==> src/rtl/uart_tx_sched.sv <==
// uart_tx_sched: two-way round-robin arbiter plus UART frame sequencer.
// Grants one of two requesters in IDLE, latches its byte and baud select,
// holds the baud generator in reset while idle, then serialises
// start / data (LSB first) / optional parity / stop bits on baud_tick.
// Optional feature macro: UART_TX_PARITY_EN adds an even-parity bit.
//
// Handshake: req is a level request sampled only in IDLE; gnt is a
// one-cycle one-hot pulse on the edge the request is accepted, and the
// captured data/rate are not affected by input changes until the
// frame ends with a one-cycle done pulse.
module uart_tx_sched #(
   parameter int DATA_W    = 8,
   parameter int STOP_BITS = 1
) (
   input  logic              clock,
   input  logic              rst,
   input  logic [1:0]        req,
   input  logic [DATA_W-1:0] data0,
   input  logic [DATA_W-1:0] data1,
   input  logic [1:0]        rate0,
   input  logic [1:0]        rate1,
   output logic [1:0]        gnt,
   output logic              owner,
   input  logic              baud_tick,
   output logic [1:0]        baud_rate,
   output logic              baud_rst_n,
   output logic              tx,
   output logic              busy,
   output logic              done,
   output logic [2:0]        dbg_state
);

   localparam int CW = (DATA_W > 1) ? $clog2(DATA_W) : 1;

   typedef enum logic [2:0] {
      ST_IDLE   = 3'd0,
      ST_START  = 3'd1,
      ST_DATA   = 3'd2,
`ifdef UART_TX_PARITY_EN
      ST_PARITY = 3'd3,
`endif
      ST_STOP   = 3'd4
   } state_t;

   state_t            state_q, state_d;
   logic [DATA_W-1:0] shift_q, shift_d;
   logic [CW-1:0]     bit_cnt_q, bit_cnt_d;
   logic              stop_cnt_q, stop_cnt_d;
   logic              tx_q, tx_d;
   logic [1:0]        gnt_q, gnt_d;
   logic              done_q, done_d;
   logic              baud_rst_n_q, baud_rst_n_d;
   logic [1:0]        baud_rate_q, baud_rate_d;
   logic              owner_q, owner_d;
   logic              last_owner_q, last_owner_d;
`ifdef UART_TX_PARITY_EN
   logic              parity_q, parity_d;
`endif

   // Arbitration and helper values used by the next-state logic.
   logic              win;
   logic [DATA_W-1:0] shifted;
   logic              last_stop;

   assign win       = (req == 2'b11) ? ~last_owner_q : req[1];
   assign shifted   = shift_q >> 1;
   assign last_stop = (STOP_BITS == 1) || stop_cnt_q;

   // State and datapath registers; reset restores the idle line.
   always_ff @(posedge clock) begin
      if (rst) begin
         state_q      <= ST_IDLE;
         shift_q      <= '0;
         bit_cnt_q    <= '0;
         stop_cnt_q   <= 1'b0;
         tx_q         <= 1'b1;
         gnt_q        <= 2'b00;
         done_q       <= 1'b0;
         baud_rst_n_q <= 1'b0;
         baud_rate_q  <= 2'b00;
         owner_q      <= 1'b0;
         last_owner_q <= 1'b1;
`ifdef UART_TX_PARITY_EN
         parity_q     <= 1'b0;
`endif
      end else begin
         state_q      <= state_d;
         shift_q      <= shift_d;
         bit_cnt_q    <= bit_cnt_d;
         stop_cnt_q   <= stop_cnt_d;
         tx_q         <= tx_d;
         gnt_q        <= gnt_d;
         done_q       <= done_d;
         baud_rst_n_q <= baud_rst_n_d;
         baud_rate_q  <= baud_rate_d;
         owner_q      <= owner_d;
         last_owner_q <= last_owner_d;
`ifdef UART_TX_PARITY_EN
         parity_q     <= parity_d;
`endif
      end
   end

   // Next-state and registered-output values; pulses default low.
   always_comb begin
      state_d      = state_q;
      shift_d      = shift_q;
      bit_cnt_d    = bit_cnt_q;
      stop_cnt_d   = stop_cnt_q;
      tx_d         = tx_q;
      gnt_d        = 2'b00;
      done_d       = 1'b0;
      baud_rst_n_d = baud_rst_n_q;
      baud_rate_d  = baud_rate_q;
      owner_d      = owner_q;
      last_owner_d = last_owner_q;
`ifdef UART_TX_PARITY_EN
      parity_d     = parity_q;
`endif
      case (state_q)
         ST_IDLE: begin
            tx_d         = 1'b1;
            baud_rst_n_d = 1'b0;
            // baud_tick is ignored here, including in the grant cycle.
            if (req != 2'b00) begin
               gnt_d        = win ? 2'b10 : 2'b01;
               shift_d      = win ? data1 : data0;
               baud_rate_d  = win ? rate1 : rate0;
               owner_d      = win;
               last_owner_d = win;
               tx_d         = 1'b0;
               baud_rst_n_d = 1'b1;
`ifdef UART_TX_PARITY_EN
               parity_d     = win ? ^data1 : ^data0;
`endif
               state_d      = ST_START;
            end
         end
         ST_START: begin
            if (baud_tick) begin
               tx_d      = shift_q[0];
               bit_cnt_d = '0;
               state_d   = ST_DATA;
            end
         end
         ST_DATA: begin
            if (baud_tick) begin
               if (bit_cnt_q == CW'(DATA_W - 1)) begin
                  stop_cnt_d = 1'b0;
`ifdef UART_TX_PARITY_EN
                  tx_d    = parity_q;
                  state_d = ST_PARITY;
`else
                  tx_d    = 1'b1;
                  state_d = ST_STOP;
`endif
               end else begin
                  shift_d   = shifted;
                  tx_d      = shifted[0];
                  bit_cnt_d = bit_cnt_q + CW'(1);
               end
            end
         end
`ifdef UART_TX_PARITY_EN
         ST_PARITY: begin
            if (baud_tick) begin
               tx_d       = 1'b1;
               stop_cnt_d = 1'b0;
               state_d    = ST_STOP;
            end
         end
`endif
         ST_STOP: begin
            tx_d = 1'b1;
            if (baud_tick) begin
               if (last_stop) begin
                  done_d       = 1'b1;
                  baud_rst_n_d = 1'b0;
                  state_d      = ST_IDLE;
               end else begin
                  stop_cnt_d = 1'b1;
               end
            end
         end
         default: begin
            tx_d         = 1'b1;
            baud_rst_n_d = 1'b0;
            state_d      = ST_IDLE;
         end
      endcase
   end

   assign gnt        = gnt_q;
   assign owner      = owner_q;
   assign baud_rate  = baud_rate_q;
   assign baud_rst_n = baud_rst_n_q;
   assign tx         = tx_q;
   assign busy       = (state_q != ST_IDLE);
   assign done       = done_q;
   assign dbg_state  = state_q;

endmodule
==> config.mk <==
export PLATFORM = ihp-sg13g2
export DESIGN_NAME = uart_tx_sched
export DESIGN_NICKNAME = d
export VERILOG_FILES = /design/src/rtl/uart_tx_sched.sv
export SDC_FILE = /design/constraint.sdc
export NUM_CORES = 1
export LEC_CHECK = 0
export BUFFER_PORTS_ARGS = -buffer_cell sg13g2_buf_2
export CORE_AREA = 24 24 92 95
export DETAILED_ROUTE_END_ITERATION = 10
export DIE_AREA = 0 0 116 119
export GPL_TIMING_DRIVEN = 1
export PLACE_DENSITY = 0.87
export SLEW_MARGIN = 0
export SYNTH_ARGS = -nofsm -noshare
export SYNTH_HDL_FRONTEND = slang
export SYNTH_SLANG_ARGS = --single-unit
==> constraint.sdc <==
create_clock -name clock -period 2.1 [get_ports clock]
set_input_delay 0.42 -clock clock [delete_from_list [all_inputs] [get_ports clock]]
set_output_delay 0.42 -clock clock [all_outputs]
set_load 0.005 [all_outputs]
==> results of run 1 <==
[through the flow]
step / util, % / worst slack, ns / total power (uW) / area [um^2]
2_1_floorplan: - / 1.01 / 790 / 2740
3_3_place_gp: 65.4 / 0.789 / 839 / 3010
3_5_place_dp: 65.4 / 0.741 / 845 / 3010
4_1_cts: 66.5 / 0.769 / 979 / 3060
5_1_grt: 66.5 / 0.626 / 1020 / 3060
6_report: 66.5 / 0.760 / 977 / 3060
[cell type report]
type | instances | area, um^2
fillers | 264 | 1540
multi-input cells | 123 | 1240
flip-flops and latches | 23 | 1130
repair buffers | 52 | 443
tie cells | 23 | 167
clock buffers | 5 | 45.4
inverters | 7 | 38.1
clock inverters | 1 | 5.44
[state kept, by name (all words and copies together) (netlist names)]
register,cells
baud_rate,2
dbg_state,3
baud_rst_n,1
shift_q,8
tx,1
gnt,2
last_owner_q,1
owner,1
done,1
bit_cnt_q,3
[power breakdown]
part	switching, uW	internal [uW]
sequential	16.8	637
combinational	105	78.3
clock	91.9	49.1
[cell usage in the layout (no fill, tap or decap), types with 3 or more instances in the layout]
| cell | instances |
|---|---|
| nand3_1 | 7 |
| nor2b_1 | 3 |
| nand2b_1 | 4 |
| a21oi_1 | 6 |
| a221oi_1 | 3 |
| buf_1 | 16 |
| buf_2 | 41 |
| o21ai_1 | 23 |
| dfrbpq_1 | 23 |
| and3_1 | 3 |
| nand4_1 | 8 |
| nand2_1 | 7 |
| a22oi_1 | 10 |
| a21o_1 | 14 |
| nor2_1 | 7 |
| tiehi | 23 |
| inv_1 | 8 |
| and2_1 | 9 |
| nor3_1 | 11 |
[cells by family (layout without fill, tap and decap cells)]
family                 after synthesis  after routing
AO/OA/AOI/OAI                       56             56
XOR/XNOR                             1              1
buffers and inverters               21             65
flip-flops                          23             23
multiplexers                         1              1
other                                1             23
AND/OR/NAND/NOR                     65             65
[layer usage]
layer   global-route usage [%]  vias to the layer above  wire (um)
Metal1                       -                      732          -
Metal2                    15.4                      644       2840
Metal3                    8.70                       60       2520
Metal4                       0                        2        292
Metal5                       0                        -         14
[path summary, 6_finish.rpt]
check / start / to / slack (ns) / cells after the start
setup / recovery: dbg_state[1] / shift_q[6] / 0.76 / 7
hold / removal: shift_q[2] / shift_q[2] / 0.31 / 2
setup reg to reg: dbg_state[1] / shift_q[6] / 0.76 / 7
hold reg to reg: shift_q[2] / shift_q[2] / 0.31 / 2
[critical path: stages (launching register included)]
cell and delay (ns):
dfrbpq_1 0.20, buf_1 0.17, buf_1 0.20, inv_1 0.17
buf_1 0.18, nor3_1 0.15, a21o_1 0.10, o21ai_1 0.05
==> metrics, run 1 <==
CTS max path bufs=2; 1st-iter DRT viols=147; Final GP Congestion=0.507; number of max-cap violations=0; Synth warnings=1; most common library cells after synthesis=23 x dfrbpq_1, 23 x o21ai_1, 14 x a21o_1, 11 x nor3_1, 10 x a22oi_1; status=finished clean; Clk Latency, worst-skew pair=0.21 ns; fin crit share=63.8%; P per Cell Area=319 nW/um^2; sequential fraction of the synthesis area=43.6%; final net count=260; maximum vdd drop=1.84 mV; Worst slew margin=92.0%; Main synth FF type=dfrbpq_1; IO Count=37; drt via density=6.15; non-filler instance count after layout=234; Setup TNS=0 ns; vias in the first global route=roughly 1,400; CP arrival=1.43 ns; CP max FO=8; top post-synthesis cells by area=dfrbpq_1 44%, o21ai_1 8.1%, a21o_1 6.9%; Final min period=1.34 ns; CP Capture Type=flop; Syn Area/Cell=15.4 um^2; max-fanout violation count=0; fin. max-slew vios=0; core area=4600 um^2; synth unique cells=28; Ant. Diodes=0; final count of hold timing violations=0; GRT Overall Usage=5.80%; RSZ-0062 raised after global routing=false; flops & latches, synth=23; drt total wl=5670 um; largest net degree at the start of global routing=9; post-synthesis xor/xnor area fraction=less than 1%; Post-Syn Instances=~170; post-synthesis simple-gate area fraction=23.5%; CP startpoint kind=flop; cts bufs inserted=5; kind of critical path=reg2reg; Max Fclk=746 MHz; count of TritonRoute iterations in the first routing pass=4; DIE AREA=roughly 14,000 um^2; DRT antenna net count=0; # DRC=0; CTS root buf=buf_2; Pleak=between 0.1 and 0.15 uW; # port buffers=36; dpl cells=228; CTS tree=done; pin slew with the least headroom to its limit=0.201 ns; Worst Hold Class=reg2reg; chip width=about 120 um; Tapcells=0; Die Y=around 120 um; clock sink total=23; clk slew on worst S/H paths=about 0.060 ns; post-synthesis cell area=2580 um^2; largest family of logic cells by synthesized area=simple AND/OR/NAND/NOR gates; final setup fails=0; post-DP HPWL=4580 um; Rows=18; biggest area consumer among synthesized cells=dfrbpq_1; post-synthesis compound-gate area fraction=23.0%; P&R area growth vs syn=18.6%; hold_ws=0.308 ns; htree depth=2; antenna violations before repair=0; global route overflow=0; ratio of cells with drive above 1 in the final layout=19.2%; Fin Clk Skew=0.0140 ns; first-pass GRT wire length=slightly below 9000 um; Gates resized, CTS repair=0; top-area cell type share of the netlist area=~44%; Starting Density=56.1%; Vias=1,438; Req. time, crit path=2.19 ns; postcts setup bufs=0; hold buffers post-CTS=0; WL/cell=between 20 and 25 um; multiplexer share of the synthesized area=0.773%
Power figures use the tool's default switching activity.
==> inputs of run 2 (changes only) <==
--- a/config.mk
+++ b/config.mk
@@ -5,12 +5,13 @@
 export SDC_FILE = /design/constraint.sdc
 export NUM_CORES = 1
 export LEC_CHECK = 0
+export ABC_AREA = 1
 export BUFFER_PORTS_ARGS = -buffer_cell sg13g2_buf_2
-export CORE_AREA = 24 24 92 95
+export CORE_AREA = 24 24 98 101
 export DETAILED_ROUTE_END_ITERATION = 10
-export DIE_AREA = 0 0 116 119
+export DIE_AREA = 0 0 122 125
 export GPL_TIMING_DRIVEN = 1
-export PLACE_DENSITY = 0.87
+export PLACE_DENSITY = 0.78
 export SLEW_MARGIN = 0
 export SYNTH_ARGS = -nofsm -noshare
 export SYNTH_HDL_FRONTEND = slang
==> constraint.sdc (replaced) <==
create_clock -name clock -period 1.1 [get_ports clock]
set_input_delay 0.22 -clock clock [delete_from_list [all_inputs] [get_ports clock]]
set_output_delay 0.22 -clock clock [all_outputs]
set_load 0.005 [all_outputs]
==> metrics, run 2 <==
htree depth=2 (unchanged); fin. max-slew vios=0 (unchanged); P per Cell Area=996 nW/um^2 (+210%); Starting Density=48.4% (-7.6 points); RSZ-0062 raised after global routing=true; max reg flops=8 (unchanged); DIE AREA=15,300 um^2 (+10%); biggest area consumer among synthesized cells=dfrbpq_1; Final min period=1.05 ns (-0.294 ns); DRT antenna net count=0 (unchanged); Worst Hold Class=in2reg; Most Crowded Layer GR=Metal2; global route overflow=0 (unchanged); flops & latches, synth=23 (unchanged); top post-synthesis cells by area=dfrbpq_1 44%, nand2_1 7.3%, nor2_1 6.2%; Req. time, crit path=1.16 ns (-1.03 ns); Max Fclk=956 MHz (+28%); setup slack, reg-to-reg=0.05 ns (-0.71 ns); clock sink total=23 (unchanged); worst path cell trace=inv_4 > nor3_2 > buf_2 > inv_4 > nand2_2 > nand2_2 > nand3_1 > nor2b_1; count of TritonRoute iterations in the first routing pass=4 (unchanged); Clk Latency, worst-skew pair=0.19 ns (-0.02 ns); WL/cell=19.9 um (-18%); pin slew with the least headroom to its limit=0.191 ns (-0.00979 ns); synth unique cells=22 (-21%); P&R area growth vs syn=22.8%; final instance area=3160 um^2 (+3.1%); number of max-cap violations=0 (unchanged); Metal2 usage=11.6% (-3.9 points); top-count cell post-synth=nand2_1; GR Util Metal4=0% (unchanged); IO Count=37 (unchanged); Placed Instance Area=3050 um^2 (+1.4%); final count of hold timing violations=0 (unchanged); hold endpoint=owner; final net count=277 (+6.5%); CP Capture Type=flop; top-area cell type share of the netlist area=43.8% (+0.18 points); post-synthesis cell area=2570 um^2 (-0.42%); Setup TNS=0 ns (unchanged); post-DP HPWL=4020 um (-12%); 1st-iter DRT viols=44 (-70%); Rows=19 (+1); chip width=122 um (+5.2%); Top reg by flops=shift_q; CTS tree=done; drt total wl=4990 um (-12%); Fin Clk Skew=0.00645 ns (-0.00758 ns); Syn Area/Cell=14.6 um^2 (-4.9%); sequential fraction of the synthesis area=43.8% (+0.18 points); Pleak=0.146 uW (+40%); kind of critical path=reg2reg; most frequent cells in the layout=45 x buf_2, 26 x nand2_1, 23 x tiehi; Die Y=125 um (+5.0%); GRT Overall Usage=4.79% (-1.0 points); max-fanout violation count=0 (unchanged); Placement Setup Slack=0.0341 ns (-0.707 ns); antenna violations before repair=0 (unchanged); clk slew on worst S/H paths=0.04 ns (-0.02 ns); largest net degree at the start of global routing=9 (unchanged); Metal3 GRT Util=7.93% (-0.76 points); CP startpoint kind=flop; Tapcells=0 (unchanged); CP max-delay cell=dfrbpq_2; worst reg2reg path depth=8 (+1); ratio of cells with drive above 1 in the final layout=33.5% (+14 points); reg2reg end=dbg_state[1]; Worst slew margin=92.4% (+0.39 points); Vias=1,234 (-14%); CP arrival=1.11 ns (-0.32 ns); # port buffers=36 (unchanged); Final GP Congestion=0.495 (-2.5%); final setup fails=0 (unchanged); most common library cells after synthesis=26 x nand2_1, 23 x dfrbpq_1, 22 x nor2_1, 16 x nand3_1, 12 x a21oi_1; reg2reg start=dbg_state[1]; CP max FO=6 (-2); fin worst setup slack=0.0543 ns (-0.706 ns); fin crit share=95.1% (+31 points); core area=5310 um^2 (+15%); Synth warnings=1 (unchanged); first-pass GRT wire length=8010 um (-10%); Main synth FF type=dfrbpq_1; max incr delay on CP=0.20 ns (about the same); drt via density=4.92 (-20%); vias in the first global route=1,318 (-7.1%); Ant. Diodes=0 (unchanged); hold path cells=2 (unchanged); hold_ws=0.198 ns (-0.110 ns); Post-Syn Instances=176 (+4.8%); # DRC=0 (unchanged); maximum vdd drop=9.14 mV (+400%); most common cell after layout, fill and taps aside=buf_2; CTS max path bufs=2 (unchanged); status=finished clean; worst hold start=rst; cts bufs inserted=5 (unchanged); CTS root buf=buf_4
## run 2: cell types whose count changed after synthesis, sizes merged, moves of 8 or more
| cell | previous run | this run |
|---|---|---|
| nand2 | 7 | 34 |
| nor2 | 8 | 31 |
| o21ai | 23 | 5 |
| a21o | 14 | 0 |
| a22oi | 10 | 0 |
| and2 | 9 | 0 |
| nand3 | 7 | 16 |
| buf | 14 | 6 |
| nand4 | 8 | 0 |
## run 2: what timing repair did
action,in CTS,in global routing
gates resized for setup,0,4
setup buffers,0,2
endpoints found under the setup margin,0,10
hold buffers,0,0
## run 2: through the flow
stage	total power, uW	util (%)	std cells
after global placement	2770	57.5	243
after floorplan	2580	-	198
final	3150	59.5	251
after detailed placement	2800	57.5	243
after CTS	3150	59.0	249
after global routing	3380	59.5	251
## run 2: power by group
group	total (uW)	internal (uW)	switching, uW
sequential	1610	1520	94.3
combinational	1190	536	652
clock	344	170	174
## run 2: final cells by class
class / count / area (um^2)
clock buffers: 5 / 72.6
clock inverters: 1 / 5.44
fillers: 318 / 2150
inverters: 11 / 70.8
multi-input cells: 135 / 1240
flip-flops and latches: 23 / 1130
tie cells: 23 / 167
repair buffers: 53 / 466
## run 2: worst max-delay path, delay by kind of cell (launching register included)
| family | cells | cell delay (ns) |
|---|---|---|
| and+or+nand+nor | 5 | 0.51 |
| buffers and inverters | 3 | 0.23 |
| DFF | 1 | 0.20 |
## run 2: worst max-delay path by stage
stage | depth (start not counted) | startpoint | endpoint | slack (ns)
after floorplan | 9 | dbg_state[1] | shift_q[0] | 0.14
after global placement | 8 | req[1] | shift_q[4] | 0.04
after detailed placement | 8 | req[1] | shift_q[1] | 0.03
after CTS | 8 | dbg_state[1] | shift_q[1] | 0.04
after global routing | 10 | dbg_state[1] | dbg_state[1] | -0.02
final | 8 | dbg_state[1] | dbg_state[1] | 0.05
## run 2: cell families after synthesis
| kind of cell | after synthesis | synth area share [%] |
|---|---|---|
| simple gates | 117 | 41.7 |
| flops | 23 | 43.8 |
| compound gates | 18 | 6.56 |
| buf+inv | 17 | 7.62 |
| other cells | 1 | 0.282 |
## run 2: metal layers
metal   wire length [um]  vias up
Metal5                 0        -
Metal4                98        0
Metal2              2670      513
Metal1                 -      710
Metal3              2210       11
==> inputs of run 3 (changes only) <==
--- a/config.mk
+++ b/config.mk
@@ -7,9 +7,9 @@
 export LEC_CHECK = 0
 export ABC_AREA = 1
 export BUFFER_PORTS_ARGS = -buffer_cell sg13g2_buf_2
-export CORE_AREA = 24 24 98 101
+export CORE_AREA = 18 18 92 95
 export DETAILED_ROUTE_END_ITERATION = 10
-export DIE_AREA = 0 0 122 125
+export DIE_AREA = 0 0 110 113
 export GPL_TIMING_DRIVEN = 1
 export PLACE_DENSITY = 0.78
 export SLEW_MARGIN = 0
==> metrics, run 3 (synthesis gave the netlist of run 2 again) <==
status=finished clean; vias in the first global route=1,369 (+3.9%); DRT antenna net count=0 (unchanged); GRT Overall Usage=5.84% (+1.1 points); P per Cell Area=989 nW/um^2 (-0.72%); final net count=283 (+2.2%); antenna violations before repair=0 (unchanged); first-pass GRT wire length=7880 um (-1.5%); max reg flops=8 (unchanged); dpl cells=249 (+2.5%); # port buffers=36 (unchanged); Tapcells=0 (unchanged); cts bufs inserted=5 (unchanged); Pleak=0.158 uW (+8.3%); Vias=1,249 (+1.2%); CP max FO=8 (+2); final setup fails=0 (unchanged); max-fanout violation count=0 (unchanged); P&R area growth vs syn=25.4%; Setup TNS=0 ns (unchanged); worst path cell trace=nand3_1 > nand2b_2 > nand3_1 > buf_2 > buf_4 > nand2b_1 > nand2_1 > nor2_2; Fin Clk Skew=0.00444 ns (-0.00201 ns); post-DP HPWL=3820 um (-5.1%); Rows=20 (+1); fin crit share=92.2% (-2.9 points); IO Count=37 (unchanged); Worst Hold Class=in2reg; RSZ-0062 raised after global routing=false; drt total wl=4690 um (-5.9%); Max Fclk=986 MHz (+3.1%); WL/cell=18.2 um (-8.1%); CP startpoint kind=flop; fin util=58.1% (-1.4 points); CTS tree=done; htree depth=2 (unchanged); Clk Latency, worst-skew pair=0.19 ns (about the same); drt via density=4.86 (-1.1%); CTS root buf=buf_4; Die Y=113 um (-9.6%); kind of critical path=reg2reg; Ant. Diodes=0 (unchanged); area of the multi-input gates=1250 um^2 (+0.15%); most common cell after layout, fill and taps aside=buf_2; clock sink total=23 (unchanged); CP max-delay cell=dfrbpq_1; fin. max-slew vios=0 (unchanged); Final GP Congestion=0.508 (+2.8%); Top cell by count, worst path=nand3_1; ratio of cells with drive above 1 in the final layout=31.9% (-1.6 points); maximum vdd drop=15.8 mV (+73%); Top reg by flops=shift_q; storage element area=1130 um^2 (unchanged); global route overflow=0 (unchanged); hold buffers post-CTS=0 (unchanged); Final min period=1.01 ns (-0.0319 ns); core area=5550 um^2 (+4.6%); largest net degree at the start of global routing=9 (unchanged); 1st-iter DRT viols=75 (+70%); FILL cells=332 (+4.4%); Worst slew margin=93.0% (+0.63 points); DIE AREA=12,400 um^2 (-18%); non-filler instance count after layout=257 (+2.4%); clk slew on worst S/H paths=0.05 ns (about the same); chip width=110 um (-9.8%); Starting Density=46.3% (-2.1 points); CTS max path bufs=2 (unchanged); CP Capture Type=flop; max incr delay on CP=0.20 ns (about the same); pin slew with the least headroom to its limit=0.175 ns (-0.0157 ns); Req. time, crit path=1.19 ns (+0.03 ns); count of TritonRoute iterations in the first routing pass=4 (unchanged); most frequent cells in the layout=40 x buf_2, 26 x nand2_1, 23 x tiehi; number of max-cap violations=0 (unchanged); # DRC=0 (unchanged); final count of hold timing violations=0 (unchanged); CP arrival=1.10 ns (about the same)
run 3: power by group:
group | total, uW | switching, uW | internal [uW]
clock network | 345 | 175 | 170
registers | 1610 | 89.6 | 1520
logic | 1240 | 656 | 580
total | 3190 | 920 | 2270
run 3: stage by stage:
stage | hold WS [ns] | instance area [um^2] | worst slack, ns | total power, uW
after floorplan | 0.272 | 2730 | 0.139 | 2580
after global placement | 0.287 | 3120 | 0.0553 | 2810
after detailed placement | 0.290 | 3120 | 0.0375 | 2830
after CTS | 0.188 | 3190 | 0.0301 | 3190
after global routing | 0.193 | 3220 | 0.00693 | 3410
final | 0.198 | 3220 | 0.0861 | 3190
run 3: worst paths after layout:
path	start	endpoint	slack, ns	cells past startpoint
worst max-delay path	bit_cnt_q[1]	shift_q[3]	0.09	8
worst min-delay path	rst	baud_rst_n	0.20	2
worst min register to register	bit_cnt_q[1]	bit_cnt_q[1]	0.30	2
worst max register to register	bit_cnt_q[1]	shift_q[3]	0.09	8
run 3: timing repair:
action                                  CTS  global route
gates resized for setup                   0             5
endpoints found under the setup margin    0             8
setup buffers                             0             2
run 3: routing by layer:
metal | global-route usage (%) | share of wire, % | routed length, um | vias to the layer above
Metal2 | 14.8 | 56 | 2610 | 520
Metal4 | 0 | 0.72 | 34 | 0
Metal3 | 9.41 | 44 | 2050 | 6
Metal1 | - | - | - | 723
Metal5 | 0 | 0 | 0 | -
run 3: critical path, delay by kind of cell (launching register included):
| family | cells | cell delay [ns] |
|---|---|---|
| flops | 1 | 0.20 |
| buf+inv | 2 | 0.22 |
| simple gates | 6 | 0.49 |
run 3: layout make-up:
class / instances / share of cell area, %
sequential: 23 / 35.1
tie: 23 / 5.18
clock inverter: 1 / 0.169
clock buffer: 5 / 2.25
multi-input combinational: 135 / 38.7
timing repair buffer: 59 / 16.5
inverter: 11 / 2.19
